===== src/rtl/fpu_div_pkg.sv =====
// Shared types and constants for the FP divide/sqrt scheduler.
package fpu_div_pkg;

  localparam int unsigned OP_W       = 13;
  localparam int unsigned DATA_W     = 68;
  localparam int unsigned FLAG_W     = 11;
  localparam int unsigned OP_DBL_BIT = 7;
  localparam int unsigned NREQ_DEF   = 3;
  localparam int unsigned TAG_W_DEF  = 9;
  localparam int unsigned LAT_S_DEF  = 10;
  localparam int unsigned LAT_D_DEF  = 16;

  typedef enum logic [1:0] {
    IDLE  = 2'd0,
    START = 2'd1,
    RUN   = 2'd2,
    HOLD  = 2'd3
  } state_e;

  typedef struct packed {
    logic [OP_W-1:0]   op;
    logic [DATA_W-1:0] a;
    logic [DATA_W-1:0] b;
  } div_cmd_t;

  typedef struct packed {
    logic [DATA_W-1:0] res;
    logic [FLAG_W-1:0] flags;
  } div_rsp_t;

endpackage


===== src/rtl/fpu_div_sched_if.sv =====
// Request, divider and writeback signals of the shared divide scheduler.
interface fpu_div_sched_if #(
  parameter int unsigned NREQ  = 3,
  parameter int unsigned TAG_W = 9
);
  import fpu_div_pkg::*;

  logic [NREQ-1:0]        rq_valid;
  logic [NREQ-1:0]        rq_ready;
  logic [NREQ*OP_W-1:0]   rq_op;
  logic [NREQ*DATA_W-1:0] rq_A;
  logic [NREQ*DATA_W-1:0] rq_B;
  logic [NREQ*TAG_W-1:0]  rq_tag;
  logic                   flush;
  logic                   dv_start;
  logic [OP_W-1:0]        dv_op;
  logic [DATA_W-1:0]      dv_A;
  logic [DATA_W-1:0]      dv_B;
  logic [DATA_W-1:0]      dv_res;
  logic [FLAG_W-1:0]      dv_flags;
  logic                   rt_valid;
  logic                   rt_stall;
  logic [1:0]             rt_req;
  logic [TAG_W-1:0]       rt_tag;
  logic [DATA_W-1:0]      rt_res;
  logic [FLAG_W-1:0]      rt_flags;
  logic                   busy;

  // Scheduler side.
  modport slave (
    input  rq_valid, rq_op, rq_A, rq_B, rq_tag, flush, dv_res, dv_flags, rt_stall,
    output rq_ready, dv_start, dv_op, dv_A, dv_B, rt_valid, rt_req, rt_tag, rt_res,
           rt_flags, busy
  );

  // Clusters, divider and writeback side.
  modport master (
    output rq_valid, rq_op, rq_A, rq_B, rq_tag, flush, dv_res, dv_flags, rt_stall,
    input  rq_ready, dv_start, dv_op, dv_A, dv_B, rt_valid, rt_req, rt_tag, rt_res,
           rt_flags, busy
  );

endinterface


===== src/rtl/fpu_rr_pick.sv =====
// Rotating-priority picker: first set request at or above ptr, with wrap-around.
module fpu_rr_pick
  import fpu_div_pkg::*;
#(
  parameter int unsigned NREQ  = NREQ_DEF,
  parameter int unsigned IDX_W = 2
) (
  input  logic [NREQ-1:0]  req,
  input  logic [IDX_W-1:0] ptr,
  output logic [NREQ-1:0]  gnt,
  output logic [IDX_W-1:0] idx,
  output logic             any
);

  localparam int unsigned PW = IDX_W + 1;

  logic [PW-1:0] pos;

  always_comb begin
    gnt = '0;
    idx = '0;
    any = 1'b0;
    pos = '0;
    for (int unsigned k = 0; k < NREQ; k++) begin
      pos = {1'b0, ptr} + PW'(k);
      if (pos >= PW'(NREQ)) pos = pos - PW'(NREQ);
      if (!any && req[pos]) begin
        gnt[pos] = 1'b1;
        idx      = IDX_W'(pos);
        any      = 1'b1;
      end
    end
  end

endmodule


===== src/rtl/fpu_div_sched.sv =====
// Shares one iterative divide/sqrt unit between the FPU clusters: round-robin
// grant, fixed-latency sequencing, and result hold until writeback accepts it.
module fpu_div_sched
  import fpu_div_pkg::*;
#(
  parameter int unsigned NREQ  = NREQ_DEF,
  parameter int unsigned LAT_S = LAT_S_DEF,
  parameter int unsigned LAT_D = LAT_D_DEF,
  parameter int unsigned TAG_W = TAG_W_DEF
) (
  input logic           clk,
  input logic           rst,
  fpu_div_sched_if.slave bus
);

  localparam int unsigned IDX_W   = (NREQ > 1) ? $clog2(NREQ) : 1;
  localparam int unsigned LAT_MAX = (LAT_D > LAT_S) ? LAT_D : LAT_S;
  localparam int unsigned CNT_W   = $clog2(LAT_MAX + 1);

  state_e           state_q, state_d;
  logic [IDX_W-1:0] rr_ptr_q, rr_ptr_d;
  logic [CNT_W-1:0] cnt_q, cnt_d;
  logic             dv_start_q, dv_start_d;
  div_cmd_t         cmd_q, cmd_d;
  div_rsp_t         rsp_q, rsp_d;
  logic [1:0]       rt_req_q, rt_req_d;
  logic [TAG_W-1:0] rt_tag_q, rt_tag_d;
  logic             rt_valid_q, rt_valid_d;
  logic             busy_q, busy_d;

  logic [NREQ-1:0]  pick_gnt;
  logic [IDX_W-1:0] pick_idx;
  logic             pick_any;
  logic [NREQ-1:0]  rq_ready_c;

  fpu_rr_pick #(
    .NREQ  (NREQ),
    .IDX_W (IDX_W)
  ) u_pick (
    .req (bus.rq_valid),
    .ptr (rr_ptr_q),
    .gnt (pick_gnt),
    .idx (pick_idx),
    .any (pick_any)
  );

  // Next-state, counter and data capture; flush overrides everything at the end.
  always_comb begin
    state_d    = state_q;
    rr_ptr_d   = rr_ptr_q;
    cnt_d      = cnt_q;
    dv_start_d = 1'b0;
    cmd_d      = cmd_q;
    rsp_d      = rsp_q;
    rt_req_d   = rt_req_q;
    rt_tag_d   = rt_tag_q;
    rt_valid_d = rt_valid_q;
    rq_ready_c = '0;

    case (state_q)
      IDLE: begin
        if (!rst && !bus.flush && pick_any) begin
          rq_ready_c = pick_gnt;
          cmd_d.op   = bus.rq_op[pick_idx*OP_W +: OP_W];
          cmd_d.a    = bus.rq_A[pick_idx*DATA_W +: DATA_W];
          cmd_d.b    = bus.rq_B[pick_idx*DATA_W +: DATA_W];
          rt_tag_d   = bus.rq_tag[pick_idx*TAG_W +: TAG_W];
          rt_req_d   = 2'(pick_idx);
          rr_ptr_d   = (pick_idx == IDX_W'(NREQ - 1)) ? '0 : pick_idx + IDX_W'(1);
          dv_start_d = 1'b1;
          state_d    = START;
        end
      end
      START: begin
        cnt_d   = cmd_q.op[OP_DBL_BIT] ? CNT_W'(LAT_D) : CNT_W'(LAT_S);
        state_d = RUN;
      end
      RUN: begin
        cnt_d = cnt_q - CNT_W'(1);
        // cnt reaches 1 exactly in cycle START+LAT, when the divider output is valid.
        if (cnt_q == CNT_W'(1)) begin
          rsp_d.res   = bus.dv_res;
          rsp_d.flags = bus.dv_flags;
          rt_valid_d  = 1'b1;
          state_d     = HOLD;
        end
      end
      HOLD: begin
        if (!bus.rt_stall) begin
          rt_valid_d = 1'b0;
          state_d    = IDLE;
        end
      end
      default: state_d = IDLE;
    endcase

    if (bus.flush) begin
      state_d    = IDLE;
      cnt_d      = '0;
      rt_valid_d = 1'b0;
      dv_start_d = 1'b0;
    end

    busy_d = (state_d != IDLE);
  end

  always_ff @(posedge clk) begin
    if (rst) begin
      state_q    <= IDLE;
      rr_ptr_q   <= '0;
      cnt_q      <= '0;
      dv_start_q <= 1'b0;
      cmd_q      <= '0;
      rsp_q      <= '0;
      rt_req_q   <= '0;
      rt_tag_q   <= '0;
      rt_valid_q <= 1'b0;
      busy_q     <= 1'b0;
    end else begin
      state_q    <= state_d;
      rr_ptr_q   <= rr_ptr_d;
      cnt_q      <= cnt_d;
      dv_start_q <= dv_start_d;
      cmd_q      <= cmd_d;
      rsp_q      <= rsp_d;
      rt_req_q   <= rt_req_d;
      rt_tag_q   <= rt_tag_d;
      rt_valid_q <= rt_valid_d;
      busy_q     <= busy_d;
    end
  end

  assign bus.rq_ready = rq_ready_c;
  assign bus.dv_start = dv_start_q;
  assign bus.dv_op    = cmd_q.op;
  assign bus.dv_A     = cmd_q.a;
  assign bus.dv_B     = cmd_q.b;
  assign bus.rt_valid = rt_valid_q;
  assign bus.rt_req   = rt_req_q;
  assign bus.rt_tag   = rt_tag_q;
  assign bus.rt_res   = rsp_q.res;
  assign bus.rt_flags = rsp_q.flags;
  assign bus.busy     = busy_q;

endmodule


===== src/flat_wrapper.sv =====
// flat-port wrapper written by rule: the top's interface ports become plain ports
module fpu_div_sched_flat import fpu_div_pkg::*;
#(
  parameter int unsigned NREQ  = NREQ_DEF,
  parameter int unsigned LAT_S = LAT_S_DEF,
  parameter int unsigned LAT_D = LAT_D_DEF,
  parameter int unsigned TAG_W = TAG_W_DEF
)
  (clk, rst, bus_rq_valid, bus_rq_op, bus_rq_A, bus_rq_B, bus_rq_tag, bus_flush, bus_dv_res, bus_dv_flags, bus_rt_stall, bus_rq_ready, bus_dv_start, bus_dv_op, bus_dv_A, bus_dv_B, bus_rt_valid, bus_rt_req, bus_rt_tag, bus_rt_res, bus_rt_flags, bus_busy);
  fpu_div_sched_if #(.NREQ(NREQ), .TAG_W(TAG_W)) bus_i ();
  input logic clk;
  input logic rst;
  input wire logic [$bits(bus_i.rq_valid)-1:0] bus_rq_valid;
  input wire logic [$bits(bus_i.rq_op)-1:0] bus_rq_op;
  input wire logic [$bits(bus_i.rq_A)-1:0] bus_rq_A;
  input wire logic [$bits(bus_i.rq_B)-1:0] bus_rq_B;
  input wire logic [$bits(bus_i.rq_tag)-1:0] bus_rq_tag;
  input wire logic [$bits(bus_i.flush)-1:0] bus_flush;
  input wire logic [$bits(bus_i.dv_res)-1:0] bus_dv_res;
  input wire logic [$bits(bus_i.dv_flags)-1:0] bus_dv_flags;
  input wire logic [$bits(bus_i.rt_stall)-1:0] bus_rt_stall;
  output wire logic [$bits(bus_i.rq_ready)-1:0] bus_rq_ready;
  output wire logic [$bits(bus_i.dv_start)-1:0] bus_dv_start;
  output wire logic [$bits(bus_i.dv_op)-1:0] bus_dv_op;
  output wire logic [$bits(bus_i.dv_A)-1:0] bus_dv_A;
  output wire logic [$bits(bus_i.dv_B)-1:0] bus_dv_B;
  output wire logic [$bits(bus_i.rt_valid)-1:0] bus_rt_valid;
  output wire logic [$bits(bus_i.rt_req)-1:0] bus_rt_req;
  output wire logic [$bits(bus_i.rt_tag)-1:0] bus_rt_tag;
  output wire logic [$bits(bus_i.rt_res)-1:0] bus_rt_res;
  output wire logic [$bits(bus_i.rt_flags)-1:0] bus_rt_flags;
  output wire logic [$bits(bus_i.busy)-1:0] bus_busy;
  assign bus_i.rq_valid = bus_rq_valid;
  assign bus_i.rq_op = bus_rq_op;
  assign bus_i.rq_A = bus_rq_A;
  assign bus_i.rq_B = bus_rq_B;
  assign bus_i.rq_tag = bus_rq_tag;
  assign bus_i.flush = bus_flush;
  assign bus_i.dv_res = bus_dv_res;
  assign bus_i.dv_flags = bus_dv_flags;
  assign bus_i.rt_stall = bus_rt_stall;
  assign bus_rq_ready = bus_i.rq_ready;
  assign bus_dv_start = bus_i.dv_start;
  assign bus_dv_op = bus_i.dv_op;
  assign bus_dv_A = bus_i.dv_A;
  assign bus_dv_B = bus_i.dv_B;
  assign bus_rt_valid = bus_i.rt_valid;
  assign bus_rt_req = bus_i.rt_req;
  assign bus_rt_tag = bus_i.rt_tag;
  assign bus_rt_res = bus_i.rt_res;
  assign bus_rt_flags = bus_i.rt_flags;
  assign bus_busy = bus_i.busy;
  fpu_div_sched #(.NREQ(NREQ), .LAT_S(LAT_S), .LAT_D(LAT_D), .TAG_W(TAG_W)) u_core (.clk(clk), .rst(rst), .bus(bus_i));
endmodule

===== config.mk =====
export PLATFORM = asap7
export DESIGN_NAME = fpu_div_sched_flat
export DESIGN_NICKNAME = d
export VERILOG_FILES = /design/src/rtl/fpu_div_pkg.sv /design/src/rtl/fpu_div_sched_if.sv /design/src/rtl/fpu_rr_pick.sv /design/src/rtl/fpu_div_sched.sv /design/src/flat_wrapper.sv
export SDC_FILE = /design/constraint.sdc
export NUM_CORES = 1
export LEC_CHECK = 0
export CORE_AREA = 1 1 26.9 27.1
export CORNER = BC
export DETAILED_ROUTE_END_ITERATION = 7
export DIE_AREA = 0 0 27.9 28.1
export DONT_BUFFER_PORTS = 1
export SLEW_MARGIN = 0
export SYNTH_ARGS = -nofsm -noshare
export SYNTH_HDL_FRONTEND = slang
export SYNTH_SLANG_ARGS = --single-unit

===== constraint.sdc =====
# times in ps, capacitances in fF
create_clock -name clk -period 180 [get_ports clk]
set_input_delay 27 -clock clk [delete_from_list [all_inputs] [get_ports clk]]
set_output_delay 27 -clock clk [all_outputs]
set_load 0.5 [all_outputs]

===== asap7_excerpts/config.mk =====
# Excerpt of asap7/config.mk
# The design's config.mk overrides what is set with ?=.
export DONT_USE_CELLS          = *x1p*_ASAP7* *xp*_ASAP7*
export DONT_USE_CELLS          += SDF* ICG*
export PLACE_DENSITY ?= 0.60
export MIN_ROUTING_LAYER       ?= M2
export MIN_CLK_ROUTING_LAYER   ?= M4
export MAX_ROUTING_LAYER       ?= M7

===== asap7_excerpts/tech.lef =====
# Excerpt of asap7/lef/asap7_tech_1x_201209.lef
LAYER M2
  TYPE ROUTING ;
  DIRECTION HORIZONTAL ;
  WIDTH 0.018 ;
  PITCH 0.045 0.036 ;
END M2
LAYER M3
  TYPE ROUTING ;
  DIRECTION VERTICAL ;
  PITCH 0.036 ;
  WIDTH 0.018 ;
END M3
LAYER M4
  TYPE ROUTING ;
  DIRECTION HORIZONTAL ;
  PITCH 0.048 ;
  WIDTH 0.024 ;
END M4
LAYER M5
  TYPE ROUTING ;
  DIRECTION VERTICAL ;
  PITCH 0.048 ;
  WIDTH 0.024 ;
END M5
LAYER M6
  TYPE ROUTING ;
  DIRECTION HORIZONTAL ;
  PITCH 0.064 ;
  WIDTH 0.032 ;
END M6
LAYER M7
  TYPE ROUTING ;
  DIRECTION VERTICAL ;
  PITCH 0.064 ;
  WIDTH 0.032 ;
  TYPE ROUTING ;
  DIRECTION VERTICAL ;
END M7
# Excerpt of asap7/lef/asap7sc7p5t_28_R_1x_220121a.lef
SITE asap7sc7p5t
  CLASS CORE ;
  SIZE 0.054 BY 0.270 ;
END asap7sc7p5t

===== asap7_excerpts/setRC.tcl =====
# Excerpt of asap7/setRC.tcl
# kohm/um and fF/um, for estimates until the routed wires are extracted.
set_layer_rc -layer M2 -resistance 4.62311E-02 -capacitance 1.84542E-01
set_layer_rc -layer M3 -resistance 3.63251E-02 -capacitance 1.53955E-01
set_layer_rc -layer M4 -resistance 2.03083E-02 -capacitance 1.89434E-01
set_layer_rc -layer M5 -resistance 1.93005E-02 -capacitance 1.71593E-01
set_layer_rc -layer M6 -resistance 1.18619E-02 -capacitance 1.76146E-01
set_layer_rc -layer M7 -resistance 1.25311E-02 -capacitance 1.47030E-01
set_wire_rc -signal -resistance 3.23151E-02 -capacitance 1.73323E-01
set_wire_rc -clock -resistance 5.13971E-02 -capacitance 1.44549E-01

===== asap7_excerpts/cells.lib =====
/* Excerpt of the cell library that the flow read, with its values unchanged. Cells: for some kinds
   of gate, the type with the most total area after synthesis of run 1. It also covers part of the
   worst setup path after layout of run 1. Delay tables are given for some arcs of that path, cut to
   the rows and columns near its slews and loads. Of an arc's conditions, only those that set its
   delay on the path are kept. The other tables are samples, cut to their first index points. Units
   and nominal conditions, the same in each file, are given once. Everything else is left out. */
/* asap7/lib/NLDM/asap7sc7p5t_AO_RVT_FF_nldm_211120.lib.gz */
library (asap7sc7p5t_AO_RVT_FF_nldm_211120) {
  delay_model : table_lookup;
  capacitive_load_unit (1,ff);
  leakage_power_unit : "1pW";
  time_unit : "1ps";
  voltage_unit : "1V";
  nom_temperature : 0;
  nom_voltage : 0.77;
  operating_conditions (PVT_0P77V_0C) {
    process : 1;
    temperature : 0;
    voltage : 0.77;
  }
  lu_table_template (delay_template_7x7_x1) {
    variable_1 : input_net_transition;
    variable_2 : total_output_net_capacitance;
  }
  cell (AO21x1_ASAP7_75t_R) {
    area : 0.08748;
    pin (Y) {
      direction : output;
      function : "(A1 * A2) + (B)";
      timing () {
        related_pin : "B";
        timing_sense : positive_unate;
        timing_type : combinational;
        when : "(!A1 * A2)";
        cell_fall (delay_template_7x7_x1) {
          index_1 ("5, 10, 20");
          index_2 ("0.72, 1.44, 2.88");
          values ( \
            "14.9859, 17.1689, 20.9613", \
            "16.1007, 18.2854, 22.0666", \
            "18.1893, 20.3957, 24.1997" \
          );
        }
      }
    }
    pin (A1) {
      direction : input;
      capacitance : 0.620008;
      rise_capacitance : 0.620008;
      fall_capacitance : 0.611597;
    }
    pin (A2) {
      direction : input;
      capacitance : 0.634173;
      rise_capacitance : 0.634173;
      fall_capacitance : 0.634001;
    }
    pin (B) {
      direction : input;
      capacitance : 0.634463;
      rise_capacitance : 0.626818;
      fall_capacitance : 0.634463;
    }
  }
  cell (AO222x2_ASAP7_75t_R) {
    area : 0.17496;
    leakage_power () {
      value : 140.366;
    }
    pin (Y) {
      direction : output;
      function : "(A1 * A2) + (B1 * B2) + (C1 * C2)";
      timing () {
        related_pin : "B2";
        timing_sense : positive_unate;
        timing_type : combinational;
        when : "(A1 * !A2 * B1 * C1 * !C2)";
        cell_fall (delay_template_7x7_x1) {
          index_1 ("5, 10, 20");
          index_2 ("1.44, 2.88");
          values ( \
            "30.3932, 33.5369", \
            "31.5812, 34.7253", \
            "33.8546, 37.0012" \
          );
        }
      }
    }
    pin (A1) {
      direction : input;
      capacitance : 0.612009;
      rise_capacitance : 0.604263;
      fall_capacitance : 0.612009;
    }
    pin (A2) {
      direction : input;
      capacitance : 0.577875;
      rise_capacitance : 0.577875;
      fall_capacitance : 0.577731;
    }
    pin (B1) {
      direction : input;
      capacitance : 0.608173;
      rise_capacitance : 0.601094;
      fall_capacitance : 0.608173;
    }
    pin (B2) {
      direction : input;
      capacitance : 0.561761;
      rise_capacitance : 0.561761;
      fall_capacitance : 0.56087;
    }
    pin (C1) {
      direction : input;
      capacitance : 0.652363;
      rise_capacitance : 0.652363;
      fall_capacitance : 0.652259;
    }
    pin (C2) {
      direction : input;
      capacitance : 0.609353;
      rise_capacitance : 0.609353;
      fall_capacitance : 0.602179;
    }
  }
}
/* asap7/lib/NLDM/asap7sc7p5t_INVBUF_RVT_FF_nldm_220122.lib.gz */
library (asap7sc7p5t_INVBUF_RVT_FF_nldm_211120) {
  lu_table_template (delay_template_7x7_x1) {
    variable_1 : input_net_transition;
    variable_2 : total_output_net_capacitance;
  }
  cell (BUFx12f_ASAP7_75t_R) {
    area : 0.26244;
    pin (Y) {
      direction : output;
      function : "A";
      timing () {
        related_pin : "A";
        timing_sense : positive_unate;
        timing_type : combinational;
        cell_fall (delay_template_7x7_x1) {
          index_1 ("5, 10, 20");
          index_2 ("5.76, 11.52, 23.04");
          values ( \
            "12.252, 13.9989, 16.9135", \
            "13.8548, 15.603, 18.5397", \
            "16.8647, 18.6264, 21.5805" \
          );
        }
      }
    }
    pin (A) {
      direction : input;
      capacitance : 2.60175;
      rise_capacitance : 2.60175;
      fall_capacitance : 2.59691;
    }
  }
  cell (BUFx3_ASAP7_75t_R) {
    area : 0.08748;
    pin (Y) {
      direction : output;
      function : "A";
      timing () {
        related_pin : "A";
        timing_sense : positive_unate;
        timing_type : combinational;
        cell_fall (delay_template_7x7_x1) {
          index_1 ("20, 40");
          index_2 ("2.88, 5.76, 11.52");
          values ( \
            "18.4813, 21.196, 26.0084", \
            "23.1935, 26.0286, 30.9357" \
          );
        }
      }
    }
    pin (A) {
      direction : input;
      capacitance : 0.693513;
      rise_capacitance : 0.693366;
      fall_capacitance : 0.693513;
    }
  }
  cell (INVx1_ASAP7_75t_R) {
    area : 0.04374;
    leakage_power () {
      value : 32.6162;
    }
    pin (Y) {
      direction : output;
      function : "!A";
    }
    pin (A) {
      direction : input;
      capacitance : 0.683716;
      rise_capacitance : 0.683678;
      fall_capacitance : 0.683716;
    }
  }
}
/* asap7/lib/NLDM/asap7sc7p5t_SIMPLE_RVT_FF_nldm_211120.lib.gz */
library (asap7sc7p5t_SIMPLE_RVT_FF_nldm_250407) {
  lu_table_template (delay_template_7x7) {
    variable_1 : input_net_transition;
    variable_2 : total_output_net_capacitance;
  }
  cell (AND2x2_ASAP7_75t_R) {
    area : 0.08748;
    cell_leakage_power : 91.3895;
    leakage_power () {
      value : 91.3895;
    }
    pin (Y) {
      direction : output;
      function : "(A * B)";
      timing () {
        related_pin : "B";
        timing_sense : positive_unate;
        timing_type : combinational;
        cell_fall (delay_template_7x7) {
          index_1 ("10, 20");
          index_2 ("1.44, 2.88");
          values ( \
            "15.5715, 17.8149", \
            "18.7696, 20.9977" \
          );
        }
      }
    }
    pin (A) {
      direction : input;
      capacitance : 0.565527;
      rise_capacitance : 0.565527;
      fall_capacitance : 0.554236;
    }
    pin (B) {
      direction : input;
      capacitance : 0.577011;
      rise_capacitance : 0.576139;
      fall_capacitance : 0.577011;
    }
  }
}
/* asap7/lib/NLDM/asap7sc7p5t_SEQ_RVT_FF_nldm_220123.lib */
library (asap7sc7p5t_SEQ_RVT_FF_nldm_220123) {
  lu_table_template (delay_template_7x7) {
    variable_1 : input_net_transition;
    variable_2 : total_output_net_capacitance;
  }
  power_lut_template (passive_power_template_7x1) {
    variable_1 : input_transition_time;
  }
  cell (DFFHQNx1_ASAP7_75t_R) {
    area : 0.2916;
    leakage_power () {
      value : 150.698;
    }
    pin (QN) {
      direction : output;
      function : "IQN";
      timing () {
        related_pin : "CLK";
        timing_sense : non_unate;
        timing_type : rising_edge;
        cell_rise (delay_template_7x7) {
          index_1 ("10, 20");
          index_2 ("2.88, 5.76");
          values ( \
            "44.0722, 53.2093", \
            "46.6707, 55.7888" \
          );
        }
      }
    }
    pin (CLK) {
      direction : input;
      capacitance : 0.52201;
      rise_capacitance : 0.517449;
      fall_capacitance : 0.52201;
      internal_power () {
        when : "(!D * !QN)";
        fall_power (passive_power_template_7x1) {
          index_1 ("5, 10");
          values ( \
            "0.729938, 0.724046" \
          );
        }
      }
    }
    pin (D) {
      direction : input;
      capacitance : 0.62135;
      rise_capacitance : 0.62135;
      fall_capacitance : 0.619256;
    }
    ff (IQN,IQNN) {
      clocked_on : "CLK";
      next_state : "!D";
    }
  }
}

The excerpt's cells in the synthesized netlist of run 1
{"cell_type": "DFFHQNx1", "count": 250, "total_area_um2": 72.900}
{"cell_type": "AO222x2", "count": 133, "total_area_um2": 23.270}
{"cell_type": "AO21x1", "count": 245, "total_area_um2": 21.433}
{"cell_type": "AND2x2", "count": 162, "total_area_um2": 14.172}
{"cell_type": "INVx1", "count": 250, "total_area_um2": 10.935}
{"cell_type": "BUFx3", "count": 26, "total_area_um2": 2.274}
{"cell_type": "BUFx12f", "count": 1, "total_area_um2": 0.262}
{"cell_type": "types not in the excerpt (23)", "count": 277, "total_area_um2": 28.023}
{"cell_type": "all cells", "count": 1344, "total_area_um2": 173.269}

Slew, load and delay along the final worst setup path of run 1
Extracted parasitics: loads include the wires, and delays are computed at the effective capacitance, not at the whole load.
{"block": "layout_launch", "kind": "register -> register", "launch_clock_arrival_ps": 63.0}
{"cell_type": "DFFHQNx1", "pins": "CLK->QN", "edges": "rise->rise", "wire_delay_in_ps": 0.0, "in_slew_ps": 13.8, "fanout": 5, "load_cap_fF": 4.09, "arc_delay_ps": 48.8}
{"cell_type": "AO21x1", "pins": "A1->Y", "edges": "rise->rise", "wire_delay_in_ps": 0.2, "in_slew_ps": 33.6, "fanout": 2, "load_cap_fF": 1.71, "arc_delay_ps": 19.1}
{"cell_type": "AOI221x1", "pins": "B2->Y", "edges": "rise->fall", "wire_delay_in_ps": 0.1, "in_slew_ps": 14.0, "fanout": 2, "load_cap_fF": 2.23, "arc_delay_ps": 18.0}
{"cell_type": "BUFx3", "pins": "A->Y", "edges": "fall->fall", "wire_delay_in_ps": 0.1, "in_slew_ps": 30.9, "fanout": 3, "load_cap_fF": 4.78, "arc_delay_ps": 22.7}
{"cell_type": "BUFx12f", "pins": "A->Y", "edges": "fall->fall", "wire_delay_in_ps": 0.5, "in_slew_ps": 12.6, "fanout": 6, "load_cap_fF": 13.48, "arc_delay_ps": 14.3}
{"cell_type": "BUFx3", "pins": "A->Y", "edges": "fall->fall", "wire_delay_in_ps": 7.7, "in_slew_ps": 26.3, "fanout": 1, "load_cap_fF": 3.01, "arc_delay_ps": 19.9}
{"cell_type": "BUFx12f", "pins": "A->Y", "edges": "fall->fall", "wire_delay_in_ps": 0.5, "in_slew_ps": 9.3, "fanout": 8, "load_cap_fF": 10.98, "arc_delay_ps": 14.7}
{"cell_type": "AND2x2", "pins": "B->Y", "edges": "fall->fall", "wire_delay_in_ps": 1.0, "in_slew_ps": 10.2, "fanout": 1, "load_cap_fF": 1.18, "arc_delay_ps": 15.2}
{"cell_type": "AO21x1", "pins": "B->Y", "edges": "fall->fall", "wire_delay_in_ps": 0.1, "in_slew_ps": 6.6, "fanout": 1, "load_cap_fF": 1.05, "arc_delay_ps": 16.3}
{"cell_type": "AO222x2", "pins": "B2->Y", "edges": "fall->fall", "wire_delay_in_ps": 0.1, "in_slew_ps": 9.1, "fanout": 1, "load_cap_fF": 0.82, "arc_delay_ps": 30.0}
{"block": "layout_path_end", "arrival_time_ps": 292.3, "required_ps": 242.8, "path_slack_ps": -49.5}

==> impl_metrics.csv, run 1 <==
group,metric,value,unit
detailed_routing,drc,0,
timing,layout_min_cycle_time,229,ps
critical_path,crit_path_end_kind,"flop",
global_routing,grt_pass1_wl,9030,microns
timing,rsz0062_at_grt,"true",
clock_network,clock_sink_count,250,
floorplan,die_x,27.9,microns
timing,fin_skew,4.87,ps
timing,finalCritPeriodShare,1.27,
clock_network,cts_inserted_buffers,15,
finish,final_util,0.384,
finish,drive_gt1_frac,0.610,
critical_path,required,243,ps
power,leakage,180,nW
detailed_routing,drt-initial-drc-count,434,
critical_path,cp.arrival,292,ps
timing,hold_violations,160,
global_routing,track_usage,0.0933,
detailed_routing,dr_wl_m3,3250,microns
detailed_routing,totalWireLength,7360,microns
global_routing,grt-ovfl-total,0,
finish,layout_commonest_cell,"BUFx2",
finish,layout.nets,2653,
finish,stdcell_count,2341,
worst_hold_path,hold_class,"in2reg",
detailed_routing,drt-m2-wl,2120,microns
outcome,status,"complete, but fails checks",
timing,setup_ws,-49.5,ps
critical_path,r2r_start,"u_core.rr_ptr_q[0]$_SDFFE_PP0P_",
detailed_routing,viasPerCell,7.60,
outcome,violations,"negative hold slack, negative setup slack",
floorplan,initial_core_util,0.258,
power,power_density,20700,mW/mm^2
floorplan,coreArea,670,sq um
clock_network,clk_pin_slew,18,ps
global_routing,grt_pass1_vias,14200,
global_routing,grt_max_degree,80,
clock_network,clockBufferDepth,3,
detailed_routing,vias,17800,
critical_path,worstRegToRegCells,9,
logic_synthesis,avgSynthCellArea,0.129,sq um
critical_path,r2r-end,"u_core.bus.dv_A[40]$_SDFFE_PP0P_",
logic_synthesis,synthesis.nets,1904,
detailed_routing,routedWlPerCell,3.15,microns
logic_synthesis,ys_warn_count,1,
floorplan,die_y,28.1,microns
detailed_routing,first_pass_iters,4,
clock_network,clkLatencyLatePin,63,ps
logic_synthesis,yosysSeqAreaShare,0.421,
timing,setup_viol_count_final,240,
power,vdd_ir_drop_max,8.15,mV
worst_hold_path,hold-path-endpoint,"u_core.bus.dv_A[33]$_SDFFE_PP0P_",
critical_path,critPathKind,"reg2reg",
critical_path,r2r_slack,-49,ps
floorplan,num_rows,96,
logic_synthesis,synth_area,173,sq um
logic_synthesis,yosysUniqueCellTypes,30,
floorplan,io_pins,805,
logic_synthesis,ys_ff_latch,250,
finish,final_cell_mix,"BUFx2 (714), INVx1 (250), DFFHQNx1 (249)",
power,total_power,5.34,mW
critical_path,crit_fanout,8,
clock_network,cts-root-buf,"BUFx8",
clock_network,cts.htree.levels,1,
timing,timing.slew.headroom,0.731,
timing,hold_slack,-22.6,ps
worst_hold_path,worstHoldPathCells,2,
placement,io_buffer_count,0,
timing,worst_slew_pin_slew,86.2,ps
clock_network,cts_tree,"built",
worst_hold_path,worstHoldStart,"bus_rq_A[169]",
placement,dpl.cell_count,1530,
timing,final_max_slew_viol_count,0,
run,maxCapViolCount,0,
placement,place.gp.congestion,0.634,
finish,area_growth,48.6,%
detailed_routing,m4_length,1350,microns
critical_path,start_kind,"flop",
placement,hpwl,4730,microns
timing,fmax,4360,MHz
logic_synthesis,syn_inst,1344,
floorplan,die_area,784,sq um
detailed_routing,ant_nets,0,
finish,antennaDiodeCount,0,
per-stage QoR:
stage | setup WS, ps | TNS, ps | area (sq um)
floorplan | -23.0 | -2681 | 174
global placement | -47.1 | -5743 | 179
detailed placement | -49.3 | -6226 | 179
CTS | -53.2 | -6788 | 222
global route | -60.8 | -8549 | 257
finish | -49.5 | -6784 | 257
critical path: stages (launching register included):
cell and delay [ps]:
DFFHQNx1 49, AO21x1 19, AOI221x1 18, BUFx3 23, BUFx12f 14, BUFx3 20
BUFx12f 15, AND2x2 15, AO21x1 16, AO222x2 30
flip-flops by register name, indices dropped and copies added (netlist names):
register	flops
u_core.bus.dv_A	68
u_core.bus.dv_B	68
u_core.bus.rt_res	68
u_core.bus.dv_op	13
u_core.bus.rt_flags	11
u_core.bus.rt_tag	9
u_core.cnt_q	5
u_core.rr_ptr_q	2
u_core.state_q	2
u_core.bus.busy	1
u_core.bus.dv_start	1
u_core.bus.rt_req	1
u_core.bus.rt_valid	1
per-layer routing:
| metal | part of all wire | track usage |
|---|---|---|
| M4 | 0.18 | 0.0604 |
| M6 | 0 | 0 |
| M3 | 0.44 | 0.176 |
| M7 | 0 | 0 |
| M2 | 0.29 | 0.179 |
| M5 | 0.087 | 0.0462 |
repair_timing:
action | in CTS | in global routing
setup endpoints to repair | 173 | 236
setup buffers | 21 | 26
cloned | 17 | 18
gates resized for setup | 162 | 86
endpoints found under the hold margin | 246 | 239
pin swaps | 31 | 56
hold buffers | 320 | 391
power breakdown:
part           switching [mW]  total, mW  internal (mW)
Clock                   0.761       1.61          0.851
Combinational           0.563       1.37          0.809
Sequential             0.0431       2.35           2.31
worst max-delay path by stage:
stage	start	end	slack, ps
floorplan	u_core.rr_ptr_q[0]$_SDFFE_PP0P_	u_core.bus.dv_A[41]$_SDFFE_PP0P_	-23
global placement	u_core.rr_ptr_q[0]$_SDFFE_PP0P_	u_core.bus.dv_B[0]$_SDFFE_PP0P_	-47
detailed placement	u_core.rr_ptr_q[0]$_SDFFE_PP0P_	u_core.bus.dv_B[37]$_SDFFE_PP0P_	-49
CTS	u_core.rr_ptr_q[0]$_SDFFE_PP0P_	bus_rq_ready[1]	-53
global route	u_core.rr_ptr_q[0]$_SDFFE_PP0P_	u_core.bus.rt_tag[7]$_SDFFE_PP0P_	-61
finish	u_core.rr_ptr_q[0]$_SDFFE_PP0P_	u_core.bus.dv_A[40]$_SDFFE_PP0P_	-49
cell usage after synthesis, drive strengths merged:
| library cell | instances | area (sq um) |
|---|---|---|
| AO22 | 1 | 0.131 |
| OA211 | 84 | 9.80 |
| AO21 | 245 | 21.4 |
| DFFHQN | 250 | 72.9 |
| XNOR2 | 3 | 0.481 |
| NOR2 | 3 | 0.321 |
| AND3 | 33 | 2.90 |
| AO221 | 26 | 3.79 |
| OAI22 | 1 | 0.146 |
| OR3 | 6 | 0.525 |
| AOI21 | 1 | 0.117 |
| BUF | 126 | 10.2 |
| AOI211 | 1 | 0.175 |
| AOI221 | 1 | 0.204 |
| OAI21 | 1 | 0.117 |
| AO222 | 133 | 23.3 |
| NAND2 | 5 | 0.496 |
| AND4 | 4 | 0.408 |
| AND2 | 164 | 14.5 |
| OA21 | 2 | 0.204 |
| INV | 254 | 11.2 |
logic make-up after synthesis:
family	Yosys count	synth area share
buffers and inverters	380	0.123
and+or+nand+nor	215	0.110
DFF	250	0.421
AOI/OAI and AO/OA	496	0.343
xor gates and xnor gates	3	0.00278
area by class of cell:
type                       count  area, sq um
timing repair buffer         858         76.6
sequential                   250         72.9
clock inverter                 2        0.190
tap                          241         7.03
clock buffer                  22         5.50
fill                        2509          413
inverter                     254         11.2
multi-input combinational    714         84.0
No activity file was read; power rests on OpenSTA's default activity.
==> run 2, diff against run 1 <==
Settings changed: SETUP_SLACK_MARGIN set to 2.0.
==> run 2 against run 1 <==
Net effect: the flow still finishes with violations (negative hold slack, negative setup slack); die area did not move; register-to-register slack worse by 14 ps; sequential cell count stayed put; via count increased by 5.3%; sequential share of layout area fell by 1.8 points; non-clock buffer count up 91; clock power about the same; clock-buffer cell count is 3 higher; critical path type unchanged; largest power group unchanged.
==> impl_metrics.csv, run 2 (synthesized netlist as in run 1, its figures left out) <==
group,metric,value,unit
finish,drive_gt1_frac,0.628,
power,vdd_ir_drop_max,10.4,mV
floorplan,die_x,27.9,microns
clock_network,clock_sink_count,250,
detailed_routing,drt-initial-drc-count,471,
timing,setup_viol_count_final,242,
floorplan,die_area,784,sq um
finish,fill_cells,2415,
detailed_routing,first_pass_iters,4,
global_routing,grt_max_degree,80,
clock_network,cts_tree,"built",
floorplan,num_rows,96,
timing,final_max_slew_viol_count,0,
timing,fmax,4110,MHz
finish,antennaDiodeCount,0,
clock_network,clk_pin_slew,17,ps
detailed_routing,drc,0,
detailed_routing,dr_wl_m3,3590,microns
critical_path,required,243,ps
power,total_power,5.52,mW
critical_path,crit_path_end_kind,"flop",
global_routing,track_usage,0.101,
timing,hold_violations,159,
placement,hpwl,5000,microns
finish,fin_area,275,sq um
placement,place.gp.congestion,0.633,
clock_network,clockBufferDepth,3,
floorplan,io_pins,805,
power,power_density,20100,mW/mm^2
finish,stdcell_count,2434,
timing,hold_slack,-22.4,ps
outcome,violations,"negative hold slack, negative setup slack",
finish,layout_commonest_cell,"BUFx2",
detailed_routing,totalWireLength,8050,microns
detailed_routing,routedWlPerCell,3.31,microns
detailed_routing,drt-m2-wl,2240,microns
worst_hold_path,hold_class,"in2reg",
placement,io_buffer_count,0,
timing,rsz0062_at_grt,"true",
timing,worst_slew_pin_slew,100,ps
floorplan,coreArea,670,sq um
timing,layout_min_cycle_time,243,ps
global_routing,grt_pass1_wl,9670,microns
finish,layout.nets,2744,
power,leakage,201,nW
placement,place_area,181,sq um
detailed_routing,m4_length,1530,microns
placement,dpl.cell_count,1547,
critical_path,r2r_slack,-63,ps
critical_path,crit_fanout,6,
global_routing,grt_pass1_vias,14900,
timing,finalCritPeriodShare,1.35,
critical_path,critPathKind,"reg2reg",
timing,timing.slew.headroom,0.687,
detailed_routing,ant_nets,0,
run,maxCapViolCount,0,
finish,area_growth,58.6,%
timing,setup_ws,-63.5,ps
critical_path,cp.arrival,306,ps
clock_network,clkLatencyLatePin,67,ps
floorplan,initial_core_util,0.258,
critical_path,start_kind,"flop",
detailed_routing,vias,18700,
outcome,status,"complete, but fails checks",
clock_network,cts-root-buf,"BUFx8",
clock_network,cts_inserted_buffers,15,
finish,final_cell_mix,"BUFx2 (746), INVx1 (250), DFFHQNx1 (249)",
clock_network,cts.htree.levels,1,
detailed_routing,viasPerCell,7.70,
timing,fin_skew,7.09,ps
global_routing,grt-ovfl-total,0,
floorplan,die_y,28.1,microns
[run 2: cell types whose count changed in the layout (fill, tap and decap cells not counted), sizes merged]
cell	previous run	this run
INV	256	255
BUF	880	974
[run 2: metal layers]
| layer | global-route usage | part of all wire |
|---|---|---|
| M7 | 0 | 0 |
| M6 | 0 | 0 |
| M5 | 0.0500 | 0.085 |
| M4 | 0.0665 | 0.19 |
| M3 | 0.187 | 0.45 |
| M2 | 0.196 | 0.28 |
[run 2: area by class of cell]
type	count	area, sq um	share of cell area
Clock buffer	25	5.47	0.0199
Clock inverter	1	0.146	0.000531
Inverter	254	11.2	0.0409
Multi-Input combinational cell	714	88.3	0.322
Sequential cell	250	72.9	0.265
Tap cell	241	7.03	0.0256
Timing Repair Buffer	949	89.6	0.326
[run 2: critical path, cell delays in order (launching register included)]
cell,delay [ps]
DFFHQNx1,40
BUFx3,17
AO21x1,16
AOI221x1,16
BUFx3,20
BUFx6f,14
BUFx6f,15
BUFx12f,14
BUFx16f,19
AND2x4,13
AO21x1,18
AO222x2,30
[run 2: through the flow]
step	worst slack [ps]	setup TNS (ps)	util
floorplan	-23.0	-2681	-
finish	-63.5	-9342	0.410
CTS	-66.5	-7917	0.354
global route	-70.8	-10984	0.410
global placement	-63.5	-7629	0.270
detailed placement	-68.1	-8159	0.270
[run 2: where the power goes]
| part | internal, mW | switching, mW |
|---|---|---|
| Sequential | 2.31 | 0.0443 |
| Clock | 0.829 | 0.767 |
| Combinational | 0.949 | 0.614 |
| Total | 4.09 | 1.43 |
[run 2: path summary, 6_finish.rpt]
| path | from | to | cells past startpoint |
|---|---|---|---|
| hold reg to reg | u_core.bus.rt_req[1]$_SDFFE_PP0P_ | u_core.bus.rt_req[1]$_SDFFE_PP0P_ | 1 |
| hold / removal | bus_rq_A[28] | u_core.bus.dv_A[28]$_SDFFE_PP0P_ | 2 |
| setup / recovery | u_core.rr_ptr_q[0]$_SDFFE_PP0P_ | u_core.bus.dv_A[7]$_SDFFE_PP0P_ | 11 |
| setup reg to reg | u_core.rr_ptr_q[0]$_SDFFE_PP0P_ | u_core.bus.dv_A[7]$_SDFFE_PP0P_ | 11 |
[run 2: what timing repair did]
item,in CTS,in global routing
endpoints found under the hold margin,248,238
pin swaps,105,56
setup buffers,41,35
cloned,36,17
hold buffers,332,407
endpoints found under the setup margin,242,245
gates resized for setup,299,85
